<file path="config.mk">
export PLATFORM = ihp-sg13g2
export DESIGN_NAME = hazard_scoreboard_unit
export DESIGN_NICKNAME = d
export VERILOG_FILES = /design/src/rtl/hazard_scoreboard_unit.sv
export SDC_FILE = /design/constraint.sdc
export NUM_CORES = 1
export LEC_CHECK = 0
export ABC_AREA = 1
export BUFFER_PORTS_ARGS = -buffer_cell sg13g2_buf_2
export CORE_MARGIN = 25
export CORE_UTILIZATION = 45
export DETAILED_ROUTE_END_ITERATION = 10
export MAX_ROUTING_LAYER = Metal4
export PLACE_DENSITY = 0.72
export SLEW_MARGIN = 20
export SYNTH_ARGS = -nofsm -noshare
export SYNTH_HDL_FRONTEND = slang
export SYNTH_SLANG_ARGS = --single-unit
</file>
<file path="constraint.sdc">
create_clock -name clk -period 1 [get_ports clk]
set_input_delay 0.15 -clock clk [delete_from_list [all_inputs] [get_ports clk]]
set_output_delay 0.15 -clock clk [all_outputs]
set_load 0.03 [all_outputs]
</file>
<file path="src/rtl/hazard_scoreboard_unit.sv">
// Hazard controller for the five-stage RISC-V pipeline: M/W forwarding, load-use stalls and a
// single-entry scoreboard for a multi-cycle execute unit. Define HAZARD_PERF_EN to add perf counters.
module hazard_scoreboard_unit #(
   parameter int REG_AW   = 5,
   parameter int RSRC_W   = 3,
   parameter int LOAD_SRC = 1,
   parameter int MC_LAT   = 4,   // legal range 2..15
   parameter int CNT_W    = 4    // must hold MC_LAT-1
) (
   input  logic              clk,
   input  logic              rst,
   input  logic              RegwriteM,
   input  logic              RegwriteW,
   input  logic [REG_AW-1:0] RdM,
   input  logic [REG_AW-1:0] RdW,
   input  logic [REG_AW-1:0] RdE,
   input  logic [REG_AW-1:0] Rs1E,
   input  logic [REG_AW-1:0] Rs2E,
   input  logic [REG_AW-1:0] Rs1D,
   input  logic [REG_AW-1:0] Rs2D,
   input  logic [REG_AW-1:0] RdD,
   input  logic              RegwriteD,
   input  logic [RSRC_W-1:0] resultsrcE,
   input  logic              mcStartE,
   input  logic [1:0]        pcsrcE,
   input  logic              jalD,
   output logic [1:0]        forwardAE,
   output logic [1:0]        forwardBE,
   output logic              stallF,
   output logic              stallD,
   output logic              stallE,
   output logic              flushD,
   output logic              flushE,
   output logic              mcBusy,
   output logic [REG_AW-1:0] mcRd,
   output logic              mcDoneW
`ifdef HAZARD_PERF_EN
   ,
   output logic [31:0]       perfStall,
   output logic [31:0]       perfFlush
`endif
);

   typedef enum logic [1:0] {
      S_IDLE,
      S_BUSY,
      S_DONE
   } mc_state_e;

   localparam logic [RSRC_W-1:0] LOAD_SEL = RSRC_W'(LOAD_SRC);
   localparam logic [CNT_W-1:0]  CNT_LOAD = CNT_W'(MC_LAT - 1);
   localparam logic [CNT_W-1:0]  CNT_ONE  = CNT_W'(1);

   mc_state_e         state_q, state_d;
   logic [CNT_W-1:0]  cnt_q, cnt_d;
   logic [REG_AW-1:0] mc_rd_q, mc_rd_d;

   logic redirect;
   logic lwstall;
   logic rawstall;
   logic structstall;
   logic mc_accept;

   // Operand forwarding: M has priority over W, and x0 is never forwarded.
   always_comb begin
      // NOTE: every output gets a default first so no path leaves it unassigned (no latch).
      forwardAE = 2'b00;
      forwardBE = 2'b00;
      if (RegwriteM && (Rs1E != '0) && (Rs1E == RdM)) begin
         forwardAE = 2'b10;
      end else if (RegwriteW && (Rs1E != '0) && (Rs1E == RdW)) begin
         forwardAE = 2'b01;
      end
      if (RegwriteM && (Rs2E != '0) && (Rs2E == RdM)) begin
         forwardBE = 2'b10;
      end else if (RegwriteW && (Rs2E != '0) && (Rs2E == RdW)) begin
         forwardBE = 2'b01;
      end
   end

   assign redirect = (pcsrcE != 2'b00);

   assign lwstall = (resultsrcE == LOAD_SEL) && (RdE != '0) &&
                    ((Rs1D == RdE) || (Rs2D == RdE));

   // The RdD term blocks a younger write to the pending register (WAW).
   assign rawstall = mcBusy && (mc_rd_q != '0) &&
                     ((Rs1D == mc_rd_q) || (Rs2D == mc_rd_q) ||
                      (RegwriteD && (RdD == mc_rd_q)));

   // In DONE the entry frees this cycle, so a new op can take it without stalling.
   assign structstall = (state_q == S_BUSY) && mcStartE;

   assign stallF = (lwstall || rawstall || structstall) && !redirect;
   assign stallD = stallF;
   assign stallE = structstall && !redirect;
   assign flushE = redirect || ((lwstall || rawstall) && !structstall);
   assign flushD = redirect || jalD;

   assign mc_accept = mcStartE && !redirect;

   always_comb begin
      state_d = state_q;
      cnt_d   = cnt_q;
      mc_rd_d = mc_rd_q;
      unique case (state_q)
         S_IDLE: begin
            if (mc_accept) begin
               state_d = S_BUSY;
               cnt_d   = CNT_LOAD;
               mc_rd_d = RdE;
            end
         end
         S_BUSY: begin
            cnt_d = cnt_q - CNT_ONE;
            if (cnt_q == CNT_ONE) begin
               state_d = S_DONE;
            end
         end
         S_DONE: begin
            if (mc_accept) begin
               state_d = S_BUSY;
               cnt_d   = CNT_LOAD;
               mc_rd_d = RdE;
            end else begin
               state_d = S_IDLE;
               cnt_d   = '0;
            end
         end
         default: begin
            state_d = S_IDLE;
            cnt_d   = '0;
         end
      endcase
   end

   always_ff @(posedge clk or posedge rst) begin
      if (rst) begin
         state_q <= S_IDLE;
         cnt_q   <= '0;
         mc_rd_q <= '0;
      end else begin
         // NOTE: non-blocking assignments so all state updates see pre-edge values.
         state_q <= state_d;
         cnt_q   <= cnt_d;
         mc_rd_q <= mc_rd_d;
      end
   end

   assign mcBusy  = (state_q != S_IDLE);
   assign mcDoneW = (state_q == S_DONE);
   assign mcRd    = mc_rd_q;

`ifdef HAZARD_PERF_EN
   logic [31:0] perf_stall_q;
   logic [31:0] perf_flush_q;

   // Saturating event counters.
   always_ff @(posedge clk or posedge rst) begin
      if (rst) begin
         perf_stall_q <= '0;
         perf_flush_q <= '0;
      end else begin
         if (stallD && (perf_stall_q != 32'hFFFF_FFFF)) begin
            perf_stall_q <= perf_stall_q + 32'd1;
         end
         if ((flushD || flushE) && (perf_flush_q != 32'hFFFF_FFFF)) begin
            perf_flush_q <= perf_flush_q + 32'd1;
         end
      end
   end

   assign perfStall = perf_stall_q;
   assign perfFlush = perf_flush_q;
`endif

endmodule

</file>
======== Word level (Yosys, flattened, before mapping) ========
Index checks and enable logic that the tools add are counted.
cells by class
  add/subtract/negate cells ............... 1
  equal/unequal tests ..................... 15
  multiplexer cells ....................... 11
  reductions and logical operators ........ 37
operator list
  kind                   number
  $eq A5 B5 Y1           9
  $reduce_bool A5 Y1     4
  $logic_and A1 B1 Y1    18
  $pmux W4 S3            1
  $mux W2                5
  $logic_or A1 B1 Y1     7
  $pmux W2 S3            1
  $eq A4 B1 Y1 const B   1
  $mux W4                1
  $reduce_and A2 Y1      2
  $reduce_bool A2 Y1     2
  $sub A4 B1 Y4 const B  1
  $eq A3 B1 Y1 const B   1
  $mux W1                3
  $eq A2 B1 Y1 const B   1
  $eq A2 B2 Y1 const B   1
  $logic_not A1 Y1       2
  $logic_not A2 Y1       1
  $ne A2 B1 Y1 const B   1
  $ne A2 B2 Y1 const B   1
  $reduce_or A2 Y1       1
word-level totals
  bits in registers ....................... 11
  input port bits ......................... 52
  output and inout port bits .............. 16
  word-level logic and storage cells ...... 67

======== Depth between registers and ports, before layout ========
Gate-level depths: netlist (run 1).
  word-level depth ........................ 7
  depth in mapped cells ................... 11
  gate-level depth less buffers ........... 10

======== Least setup slack after synthesis (run 1) ========
Ideal clock, no wire load.
  kind .................................... input to output
  start ................................... input port RdM[1]
  end ..................................... output port forwardBE[0]
  arrival time ............................ 1.104 ns
  data required time ...................... 0.850 ns
  slack ................................... -0.254 ns
  cell stages on the path ................. 4
  buffers on the path ..................... 0
  path through ............................ xnor2_1 nand3_1 nor4_1 nor4_1
between the ends
  word-level cells in the longest chain between the ends .. 3
ends and longest elaborated chain
  what                 line  RTL
  start, declared      14    input logic [REG_AW-1:0] RdM,
  $eq A5 B5 Y1         74    if (RegwriteM && (Rs2E != '0) && (Rs2E == RdM)) begin
  $logic_and A1 B1 Y1  74
  $mux W2              74
  end, declared        28    output logic [1:0] forwardBE,
Every way passes these cells.

======== Final worst setup path (run 1) ========
  start ................................... register mc_rd_q[2], in the netlist mcRd[2]
  end ..................................... output port stallD
between the ends
  word-level cells in the longest chain between the ends .. 7
  elaborated cells on any way between the ends .. 12
  those cells by class .................... 3 x eq/ne; 9 x reduce/logical
ends and longest elaborated chain
  what                                                       line    RTL
  start, declared                                            56      logic [REG_AW-1:0] mc_rd_q, mc_rd_d;
  start signal, assigned                                     146     mc_rd_q <= mc_rd_d;
  $eq A5 B5 Y1 (on tied branches)                            88, 89
  $logic_or A1 B1 Y1 or $logic_and A1 B1 Y1 (tied branches)  88, 89
  $logic_or A1 B1 Y1                                         88      ((Rs1D == mc_rd_q) || (Rs2D == mc_rd_q) ||
  $logic_and A1 B1 Y1 *                                      87      assign rawstall = mcBusy && (mc_rd_q != '0) &&
  $logic_or A1 B1 Y1 * (2 in series)                         94      assign stallF = (lwstall || rawstall || structstall) && !redirect;
  $logic_and A1 B1 Y1 *                                      94
  end, declared                                              30      output logic stallD,
Mark *: on every way between the ends. The rest lies on a longest branch, timed or not.

==> metrics.csv, run 1 <==
stage,metric,value,unit
floorplanning,die width,121,um
sta,Least-Margin Pin Slew,0.183,ns
sta,Setup-failing EPs final,5,
detailed_routing,routed wl Metal4,241,um
detailed_routing,drt total wl,6.59,mm
detailed_routing,ANT nets after route,0,
clocking,Clock Sink Count,11,
yosys,"flops & latches, synth",11,
finish,Area Growth Syn to Fin,49.9,%
critical_path,CP Launch Type,flop,
critical_path,CP required,0.85,ns
outcome,failing checks,setup timing,
clocking,CTS H-tree lvls,1,
clocking,Max clock buf depth,2,
floorplanning,tap cells,0,
sta,final worst slack,-0.199,ns
power_and_ir_drop,Pleak,0.108,uW
yosys,Syn Area/Cell,11.5,um^2
floorplanning,Starting Density,47.5,%
global_route,first-pass GRT wire length,9.40,mm
yosys,post-synthesis net count,249,
yosys,synth warn,1,
sta,count of pins over their slew limit,0,
yosys,Unique masters post-synth,26,
clocking,clock slew at reported path FFs,0.04,ns
detailed_routing,Routed wire per std cell,22.1,um
floorplanning,Ports,68,
global_route,largest net degree at the start of global routing,9,
place,Port Buffers,67,
power_and_ir_drop,power density over the cells,716,nW/um^2
global_route,Top Usage Layer GRT,Metal2,
detailed_routing,drt via density,5.14,
power_and_ir_drop,VDD IR-drop max,8.91,mV
clocking,cts bufs inserted,3,
global_route,total track usage,8.12,%
sta,RSZ-0062 raised after global routing,true,
sta,Tmin final,1.20,ns
global_route,Metal3 Usage GRT,8.69,%
clocking,clock latency at the later pin of the worst-skew pair,0.17,ns
critical_path,crit path max fanout,5,
yosys,post-synthesis cell count,197,
place,Placement Setup Slack,-0.0419,ns
floorplanning,row count,18,
clocking,CTS Hold Buffers Added,0,
finish,share of layout cells above drive strength 1,38.3,%
floorplanning,Die Y,121,um
critical_path,type of destination of the critical path,output port,
finish,Antenna Cells,0,
sta,achievable frequency,834,MHz
detailed_routing,TritonRoute pass-1 iters,4,
floorplanning,Core ar.,4770,um^2
critical_path,Crit Path Category,flop to output port,
detailed_routing,Routed Metal2 length,3.64,mm
sta,setup tns final,-0.601,ns
global_route,number of global-route vias before repair,1534,
clocking,CTS root buffer,buf_4,
sta,pins over their fanout limit,0,
global_route,Metal4 usage,0.131,%
critical_path,arrival time at the worst endpoint,1.05,ns
sta,Fin. Hold Viols,0,
hold_path,Worst Hold Class,input pin to asynchronous set/reset pin,
detailed_routing,Metal3 WL,2.71,mm
place,Final Wtd Congestion,0.704,
floorplanning,full die area,14600,um^2
global_route,antenna violations before repair,0,
finish,final net count,351,
detailed_routing,# DRC,0,
clocking,CTS tree,built,
yosys,"Seq/Total Area, Yosys",23.8,%
place,post-detail-place hpwl,5.32,mm
yosys,cell area after synthesis,2260,um^2
job,Max-cap violations,0,
outcome,status,"complete, but fails checks",
global_route,Overflow after GRT,0,
critical_path,worst r2r path cells,9,
detailed_routing,Detailed Route Iter0 Violations,96,
sta,max_slew headroom,92.7,%
sta,Tcrit/Tclk final,120,%
global_route,GR Layer Usage Metal2,15.4,%
detailed_routing,via count,1533,
sta,Final Skew,0.000537,ns
==> cell usage in the layout, fill, tap and decap left out, drive strengths merged <==
master / count
a21o: 3
a21oi: 5
a22oi: 2
buf: 102
dfrbpq: 11
inv: 29
mux2: 2
nand2: 38
nand2b: 7
nand3: 13
nand4: 4
nor2: 36
nor2b: 4
nor3: 4
nor4: 6
o21ai: 6
xnor2: 15
xor2: 11
==> cell usage after synthesis <==
| master | instances | area [um^2] |
|---|---|---|
| a21o_1 | 3 | 38.1 |
| a21oi_1 | 5 | 45.4 |
| a22oi_1 | 2 | 21.7 |
| buf_1 | 1 | 7.26 |
| buf_4 | 1 | 14.5 |
| dfrbpq_1 | 11 | 539 |
| inv_1 | 24 | 131 |
| inv_2 | 2 | 14.5 |
| inv_4 | 2 | 21.8 |
| mux2_1 | 2 | 36.3 |
| nand2_1 | 35 | 254 |
| nand2_2 | 3 | 32.7 |
| nand2b_1 | 7 | 63.5 |
| nand3_1 | 13 | 118 |
| nand4_1 | 4 | 43.5 |
| nor2_1 | 32 | 232 |
| nor2_2 | 4 | 43.5 |
| nor2b_1 | 2 | 18.1 |
| nor2b_2 | 2 | 25.4 |
| nor3_1 | 3 | 27.2 |
| nor3_2 | 1 | 16.3 |
| nor4_1 | 4 | 43.5 |
| nor4_2 | 2 | 43.5 |
| o21ai_1 | 6 | 54.4 |
| xnor2_1 | 15 | 218 |
| xor2_1 | 11 | 160 |
==> metrics by stage <==
stage | util (%) | instance area (um^2) | power, uW | hold slack, ns | cells
2_1_floorplan | - | 2320 | 1670 | 0.264 | 197
3_3_place_gp | 64.0 | 3050 | 2050 | 0.315 | 284
3_5_place_dp | 64.0 | 3050 | 2060 | 0.323 | 284
4_1_cts | 67.5 | 3220 | 2340 | 0.235 | 295
5_1_grt | 71.1 | 3390 | 2600 | 0.248 | 298
6_report | 71.1 | 3390 | 2430 | 0.236 | 298
==> cell type report <==
| cell class | count | area [um^2] |
|---|---|---|
| Sequential cell | 11 | 550 |
| Timing Repair Buffer | 99 | 1000 |
| Clock inverter | 1 | 5.44 |
| Inverter | 28 | 180 |
| Clock buffer | 3 | 43.5 |
| Fill cell | 258 | 1380 |
| Multi-Input combinational cell | 156 | 1610 |
==> metal layers <==
metal | part of all wire (%) | vias to the layer above
Metal2 | 55 | 658
Metal1 | - | 833
Metal4 | 3.7 | 0
Metal5 | 0 | -
Metal3 | 41 | 42
==> registers in the layout, summed over array words and instances, names as in the netlist <==
register / flops
mcRd: 5
cnt_q: 4
state_q: 2
==> worst max-delay path, stage by stage (launching register included) <==
cell and delay (ns):
dfrbpq_2 0.22, buf_1 0.09, nor2_1 0.06, nor2_1 0.04
nand3_1 0.05, nand3_1 0.10, nand2_2 0.04, nand2_2 0.06
nand2_2 0.04, nand2_2 0.07, buf_8 0.10
==> kinds of logic (layout without fill, tap and decap cells) <==
group                     count (synthesis)  after routing  synth area share, %
AOI/OAI and AO/OA                        16             16                 7.05
and+or+nand+nor                         112            112                 42.5
xor gates and xnor gates                 26             26                 16.7
buffers and inverters                    30            131                 8.34
DFF                                      11             11                 23.8
muxes                                     2              2                 1.60
==> path summary, 6_finish.rpt <==
check / start / end / slack [ns]
worst min register to register: cnt_q[3] / cnt_q[3] / 0.33
worst max-delay path: mcRd[2] / stallD / -0.20
min in group clk: RdE[0] / mcRd[0] / 0.27
max in group asynchronous: rst / state_q[1] / 0.57
worst min-delay path: rst / cnt_q[2] / 0.24
worst max register to register: state_q[0] / cnt_q[3] / 0.08
==> where the power goes <==
part | total, uW | internal (uW) | switching [uW]
clock | 205 | 113 | 91.9
sequential | 1020 | 862 | 157
combinational | 1200 | 569 | 634
total | 2430 | 1540 | 883
==> timing repair <==
action                                  in CTS  in global routing
gates resized for setup                      8                 23
endpoints found under the setup margin       5                 10
gates cloned                                 0                  0
setup buffers                                7                  3
pin swaps                                    5                  9
(Power assumes the default switching activity.)
==> inputs of run 2 (changes only) <==
--- a/config.mk
+++ b/config.mk
@@ -11,7 +11,7 @@
 export CORE_UTILIZATION = 45
 export DETAILED_ROUTE_END_ITERATION = 10
 export MAX_ROUTING_LAYER = Metal4
-export PLACE_DENSITY = 0.72
+export PLACE_DENSITY_LB_ADDON = 0.2
 export SLEW_MARGIN = 20
 export SYNTH_ARGS = -nofsm -noshare
 export SYNTH_HDL_FRONTEND = slang
==> metrics.csv, run 2 (synthesis results as in run 1) <==
stage,metric,value,unit
global_route,largest net degree at the start of global routing,9,
sta,Tmin final,1.25,ns
power_and_ir_drop,Clk pwr share,8.8,%
clocking,CTS root buffer,buf_4,
finish,Area Growth Syn to Fin,51.4,%
outcome,status,"complete, but fails checks",
clocking,CTS tree,built,
finish,Antenna Cells,0,
power_and_ir_drop,sequential share of power,42.2,%
sta,final worst slack,-0.248,ns
global_route,number of global-route vias before repair,1578,
clocking,cts bufs inserted,3,
critical_path,CP required,0.85,ns
power_and_ir_drop,P_int,1540,uW
finish,final core utilization,71.8,%
power_and_ir_drop,switching fraction of total power,36.0,%
detailed_routing,# DRC,0,
critical_path,Crit Path Category,flop to output port,
place,Placement Setup Slack,-0.0548,ns
finish,"commonest non-fill, non-tap cell in the layout",buf_2,
power_and_ir_drop,Power Total,2400,uW
floorplanning,Ports,68,
power_and_ir_drop,Pleak,0.106,uW
power_and_ir_drop,switching pwr,865,uW
finish,share of layout cells above drive strength 1,38.4,%
finish,max FFs per register,5,
sta,pins over their fanout limit,0,
sta,Fin. Hold Viols,0,
critical_path,arrival time at the worst endpoint,1.10,ns
critical_path,CP Launch Type,flop,
detailed_routing,drt total wl,6.76,mm
detailed_routing,Detailed Route Iter0 Violations,68,
sta,max_slew headroom,92.3,%
finish,sequential cell area,550,um^2
global_route,total track usage,8.34,%
sta,RSZ-0062 raised after global routing,true,
place,post-detail-place hpwl,5.47,mm
power_and_ir_drop,power density over the cells,701,nW/um^2
finish,filler cell count,269,
floorplanning,full die area,14600,um^2
clocking,clock latency at the later pin of the worst-skew pair,0.17,ns
sta,achievable frequency,802,MHz
job,Max-cap violations,0,
finish,Multi-input gate area,1600,um^2
detailed_routing,ANT nets after route,0,
global_route,antenna violations before repair,0,
global_route,first-pass GRT wire length,9.86,mm
clocking,Clock Sink Count,11,
sta,Setup-failing EPs final,5,
floorplanning,Core ar.,4770,um^2
sta,Tcrit/Tclk final,125,%
floorplanning,Die Y,121,um
global_route,Overflow after GRT,0,
clocking,Max clock buf depth,2,
power_and_ir_drop,VDD IR-drop max,8.25,mV
detailed_routing,Routed wire per std cell,23.0,um
hold_path,Worst Hold Class,input pin to asynchronous set/reset pin,
power_and_ir_drop,Logic pwr share,49.0,%
floorplanning,tap cells,0,
sta,Least-Margin Pin Slew,0.194,ns
sta,Final Skew,0.000576,ns
outcome,failing checks,setup timing,
floorplanning,row count,18,
clocking,clock slew at reported path FFs,0.04,ns
finish,final net count,347,
detailed_routing,via count,1507,
floorplanning,die width,121,um
critical_path,type of destination of the critical path,output port,
detailed_routing,drt via density,5.13,
floorplanning,Starting Density,47.5,%
place,Port Buffers,67,
sta,count of pins over their slew limit,0,
clocking,CTS H-tree lvls,1,
critical_path,crit path max fanout,5,
place,Final Wtd Congestion,0.712,
finish,most frequent cells in the layout,"buf_2, nand2_1, nor2_1",
detailed_routing,TritonRoute pass-1 iters,4,
==> run 2: cell count changes in the layout (fill, tap and decap cells not counted), sizes merged <==
cell / change
buf: -4
==> run 2: power groups by stage <==
| stage | clock [uW] | sequential (uW) | combinational [uW] |
|---|---|---|---|
| after floorplan | 0 | 1080 | 595 |
| after CTS | 213 | 1010 | 1110 |
| after global placement | 0 | 1020 | 1030 |
| after detailed placement | 0 | 1020 | 1030 |
| final | 210 | 1010 | 1180 |
| after global routing | 232 | 1030 | 1300 |
==> run 2: cell type report <==
cell class / count / area share, %
Clock inverter: 1 / 0.159
Sequential cell: 11 / 16.0
Multi-Input combinational cell: 156 / 46.7
Timing Repair Buffer: 95 / 30.1
Clock buffer: 3 / 1.27
Inverter: 28 / 5.67
==> run 2: what timing repair did <==
action | in CTS | in global routing
setup buffers | 4 | 3
gates cloned | 0 | 0
pin swaps | 6 | 10
hold buffers | 0 | 0
endpoints found under the setup margin | 5 | 8
resized for setup | 10 | 27
endpoints found under the hold margin | 0 | 0
==> run 2: worst paths after layout <==
kind,startpoint,end,slack (ns),depth (start not counted)
worst min-delay path,rst,cnt_q[3],0.24,2
min in group clk,mcStartE,state_q[0],0.27,4
max in group asynchronous,rst,mcRd[3],0.55,3
worst max-delay path,mcRd[4],stallD,-0.25,10
worst max register to register,state_q[0],mcRd[3],0.09,6
worst min register to register,cnt_q[3],cnt_q[3],0.33,2
==> run 2: worst max-delay path, cell delays in order (launching register included) <==
cell	delay, ns
dfrbpq_2	0.21
buf_2	0.10
o21ai_1	0.11
nor2_1	0.05
nand3_1	0.04
nand3_1	0.08
nand2_2	0.04
nand2_2	0.07
nand2_2	0.04
nand2_2	0.08
buf_8	0.10
==> run 2: through the flow <==
step | hold WS, ns | area [um^2] | setup TNS, ns | std cells
2_1_floorplan | 0.264 | 2320 | -0.0464 | 197
3_3_place_gp | 0.312 | 3040 | -0.130 | 283
3_5_place_dp | 0.328 | 3040 | -0.177 | 283
4_1_cts | 0.247 | 3210 | -0.647 | 291
5_1_grt | 0.249 | 3430 | -1.19 | 294
6_report | 0.242 | 3430 | -0.777 | 294
==> run 2: per-layer routing <==
metal / routed length, um / global-route usage [%] / part of all wire [%]
Metal4: 85 / 0 / 1.3
Metal3: 2700 / 8.84 / 40
Metal2: 3980 / 16.0 / 59
Metal5: 0 / - / 0
==> inputs of run 3 (changes only) <==
--- a/config.mk
+++ b/config.mk
@@ -5,7 +5,7 @@
 export SDC_FILE = /design/constraint.sdc
 export NUM_CORES = 1
 export LEC_CHECK = 0
-export ABC_AREA = 1
+export ABC_AREA = 0
 export BUFFER_PORTS_ARGS = -buffer_cell sg13g2_buf_2
 export CORE_MARGIN = 25
 export CORE_UTILIZATION = 45
==> metrics.csv, run 3 <==
stage,metric,value,unit
clocking,cts bufs inserted,3,
yosys,commonest cells in the netlist,"xor2_1, xnor2_1, dfrbpq_1, o21ai_1, nand3_1",
detailed_routing,Routed wire per std cell,29.2,um
hold_path,Worst Hold Class,input pin to asynchronous set/reset pin,
detailed_routing,# DRC,0,
sta,Setup-failing EPs final,6,
floorplanning,Core ar.,4290,um^2
clocking,clock latency at the later pin of the worst-skew pair,0.17,ns
outcome,status,"complete, but fails checks",
clocking,CTS root buffer,buf_2,
floorplanning,Die Y,117,um
finish,"commonest non-fill, non-tap cell in the layout",buf_2,
detailed_routing,TritonRoute pass-1 iters,4,
sta,final worst slack,-0.227,ns
outcome,failing checks,setup timing,
global_route,number of global-route vias before repair,1331,
floorplanning,full die area,13800,um^2
critical_path,arrival time at the worst endpoint,1.08,ns
yosys,"Seq/Total Area, Yosys",26.4,%
global_route,first-pass GRT wire length,9.30,mm
clocking,CTS H-tree lvls,1,
critical_path,type of destination of the critical path,output port,
yosys,mux contribution to synthesized area,4.44,%
detailed_routing,drt via density,5.56,
yosys,post-synthesis cell count,133,
place,Port Buffers,67,
critical_path,CP Launch Type,flop,
floorplanning,die width,117,um
sta,Tmin final,1.23,ns
floorplanning,row count,17,
job,Max-cap violations,0,
finish,most frequent cells in the layout,"buf_2, buf_1, xor2_1",
yosys,Syn Area/Cell,15.3,um^2
place,Final Wtd Congestion,0.768,
detailed_routing,drt total wl,6.83,mm
sta,Fin. Hold Viols,0,
yosys,largest cells by area after synthesis,"dfrbpq_1, xor2_1, xnor2_1, nor4_2, mux2_1",
clocking,Max clock buf depth,2,
floorplanning,tap cells,0,
global_route,Overflow after GRT,0,
yosys,post-synthesis compound-gate area fraction,6.22,%
yosys,"area leader, netlist",dfrbpq_1,
sta,Tcrit/Tclk final,123,%
floorplanning,Starting Density,47.6,%
finish,final net count,287,
place,post-detail-place hpwl,5.32,mm
finish,Area Growth Syn to Fin,59.6,%
yosys,"flops & latches, synth",11,
global_route,largest net degree at the start of global routing,9,
global_route,antenna violations before repair,0,
yosys,synth warn,1,
finish,max FFs per register,5,
sta,Least-Margin Pin Slew,0.252,ns
yosys,"count leader, synth",xor2_1,
sta,pins over their fanout limit,0,
detailed_routing,via count,1300,
clocking,clock slew at reported path FFs,0.06,ns
critical_path,crit path max fanout,4,
sta,count of pins over their slew limit,0,
yosys,xor/xnor share of the synthesized area,32.7,%
sta,Final Skew,0.00708,ns
finish,Antenna Cells,0,
yosys,post-synthesis net count,185,
yosys,main combinational cell family by area after synthesis,XOR/XNOR gates,
yosys,cell area after synthesis,2040,um^2
place,Placement Setup Slack,-0.0762,ns
yosys,simple-gate portion of the synthesized area,28.1,%
detailed_routing,Detailed Route Iter0 Violations,122,
clocking,Clock Sink Count,11,
floorplanning,Ports,68,
yosys,Main synth FF type,dfrbpq_1,
clocking,CTS tree,built,
sta,achievable frequency,815,MHz
finish,share of layout cells above drive strength 1,39.7,%
global_route,total track usage,8.49,%
sta,RSZ-0062 raised after global routing,true,
critical_path,CP required,0.85,ns
power_and_ir_drop,Pleak,0.0951,uW
sta,setup tns final,-0.798,ns
detailed_routing,ANT nets after route,0,
power_and_ir_drop,power density over the cells,722,nW/um^2
yosys,Unique masters post-synth,26,
yosys,top cell type's share of synthesized area,26.4,%
power_and_ir_drop,VDD IR-drop max,9.35,mV
sta,max_slew headroom,89.9,%
critical_path,Crit Path Category,flop to output port,
run 3: cell count changes in the layout (fill, tap and decap cells not counted), moves of 5 or more:
| cell | before | now |
|---|---|---|
| nor2_1 | 29 | 7 |
| xnor2_1 | 15 | 22 |
| inv_2 | 7 | 1 |
| nor3_1 | 2 | 7 |
| xor2_1 | 11 | 24 |
| nand3_1 | 13 | 8 |
| inv_1 | 18 | 4 |
| nand2_2 | 6 | 0 |
| nand2_1 | 32 | 5 |
| buf_2 | 59 | 54 |
| buf_8 | 7 | 13 |
| nor2_2 | 7 | 1 |
run 3: power breakdown:
group / internal (uW) / switching, uW
Clock: 63.0 / 91.3
Sequential: 870 / 142
Combinational: 599 / 585
Total: 1530 / 818
run 3: repair_timing:
| item | in CTS | in global routing |
|---|---|---|
| pin swaps | 13 | 10 |
| hold buffers | 0 | 0 |
| gates resized for setup | 19 | 10 |
| setup endpoints to repair | 5 | 7 |
| setup buffers | 4 | 3 |
run 3: path summary, 6_finish.rpt:
path	end	from	depth (start not counted)	slack, ns
max in group asynchronous	mcRd[0]	rst	3	0.54
min in group clk	mcRd[4]	RdE[4]	3	0.28
min	mcRd[1]	rst	2	0.27
max	stallD	mcRd[3]	7	-0.23
max reg2reg	cnt_q[3]	state_q[1]	4	0.18
min reg2reg	cnt_q[0]	state_q[1]	1	0.33
run 3: cells by family after synthesis:
family	count (synthesis)
simple gates	52
xor+xnor	46
compound gates	13
flops	11
buf+inv	6
mux	5
run 3: layout make-up:
class,instances,area (um^2)
Sequential cell,11,550
Multi-Input combinational cell,116,1460
Clock buffer,3,27.2
Inverter,4,23.6
Clock inverter,1,5.44
Fill cell,192,1030
Timing Repair Buffer,99,1190
run 3: critical path, stage by stage (launching register included):
cell	delay (ns)
dfrbpq_2	0.21
buf_1	0.07
xor2_1	0.10
nor3_1	0.09
nand3_1	0.13
nand3_1	0.08
a21o_2	0.14
buf_8	0.09
run 3: through the flow:
step                instances  area, um^2  total power [uW]  utilization (%)  hold slack [ns]
global placement          223        2830              2070             66.0            0.287
floorplan                 133        2070              1680                -            0.272
CTS                       231        3110              2310             72.5            0.267
finish                    234        3260              2350             76.0            0.267
global route              234        3260              2490             76.0            0.276
detailed placement        223        2830              2100             66.0            0.307
run 3: metal layers:
metal   global-route usage [%]  wire length, um  vias to the layer above
Metal1                       -                -                      670
Metal2                    15.7             3720                      584
Metal3                    9.42             2830                       46
Metal4                  0.0673              273                        0
Metal5                       -                0                        -
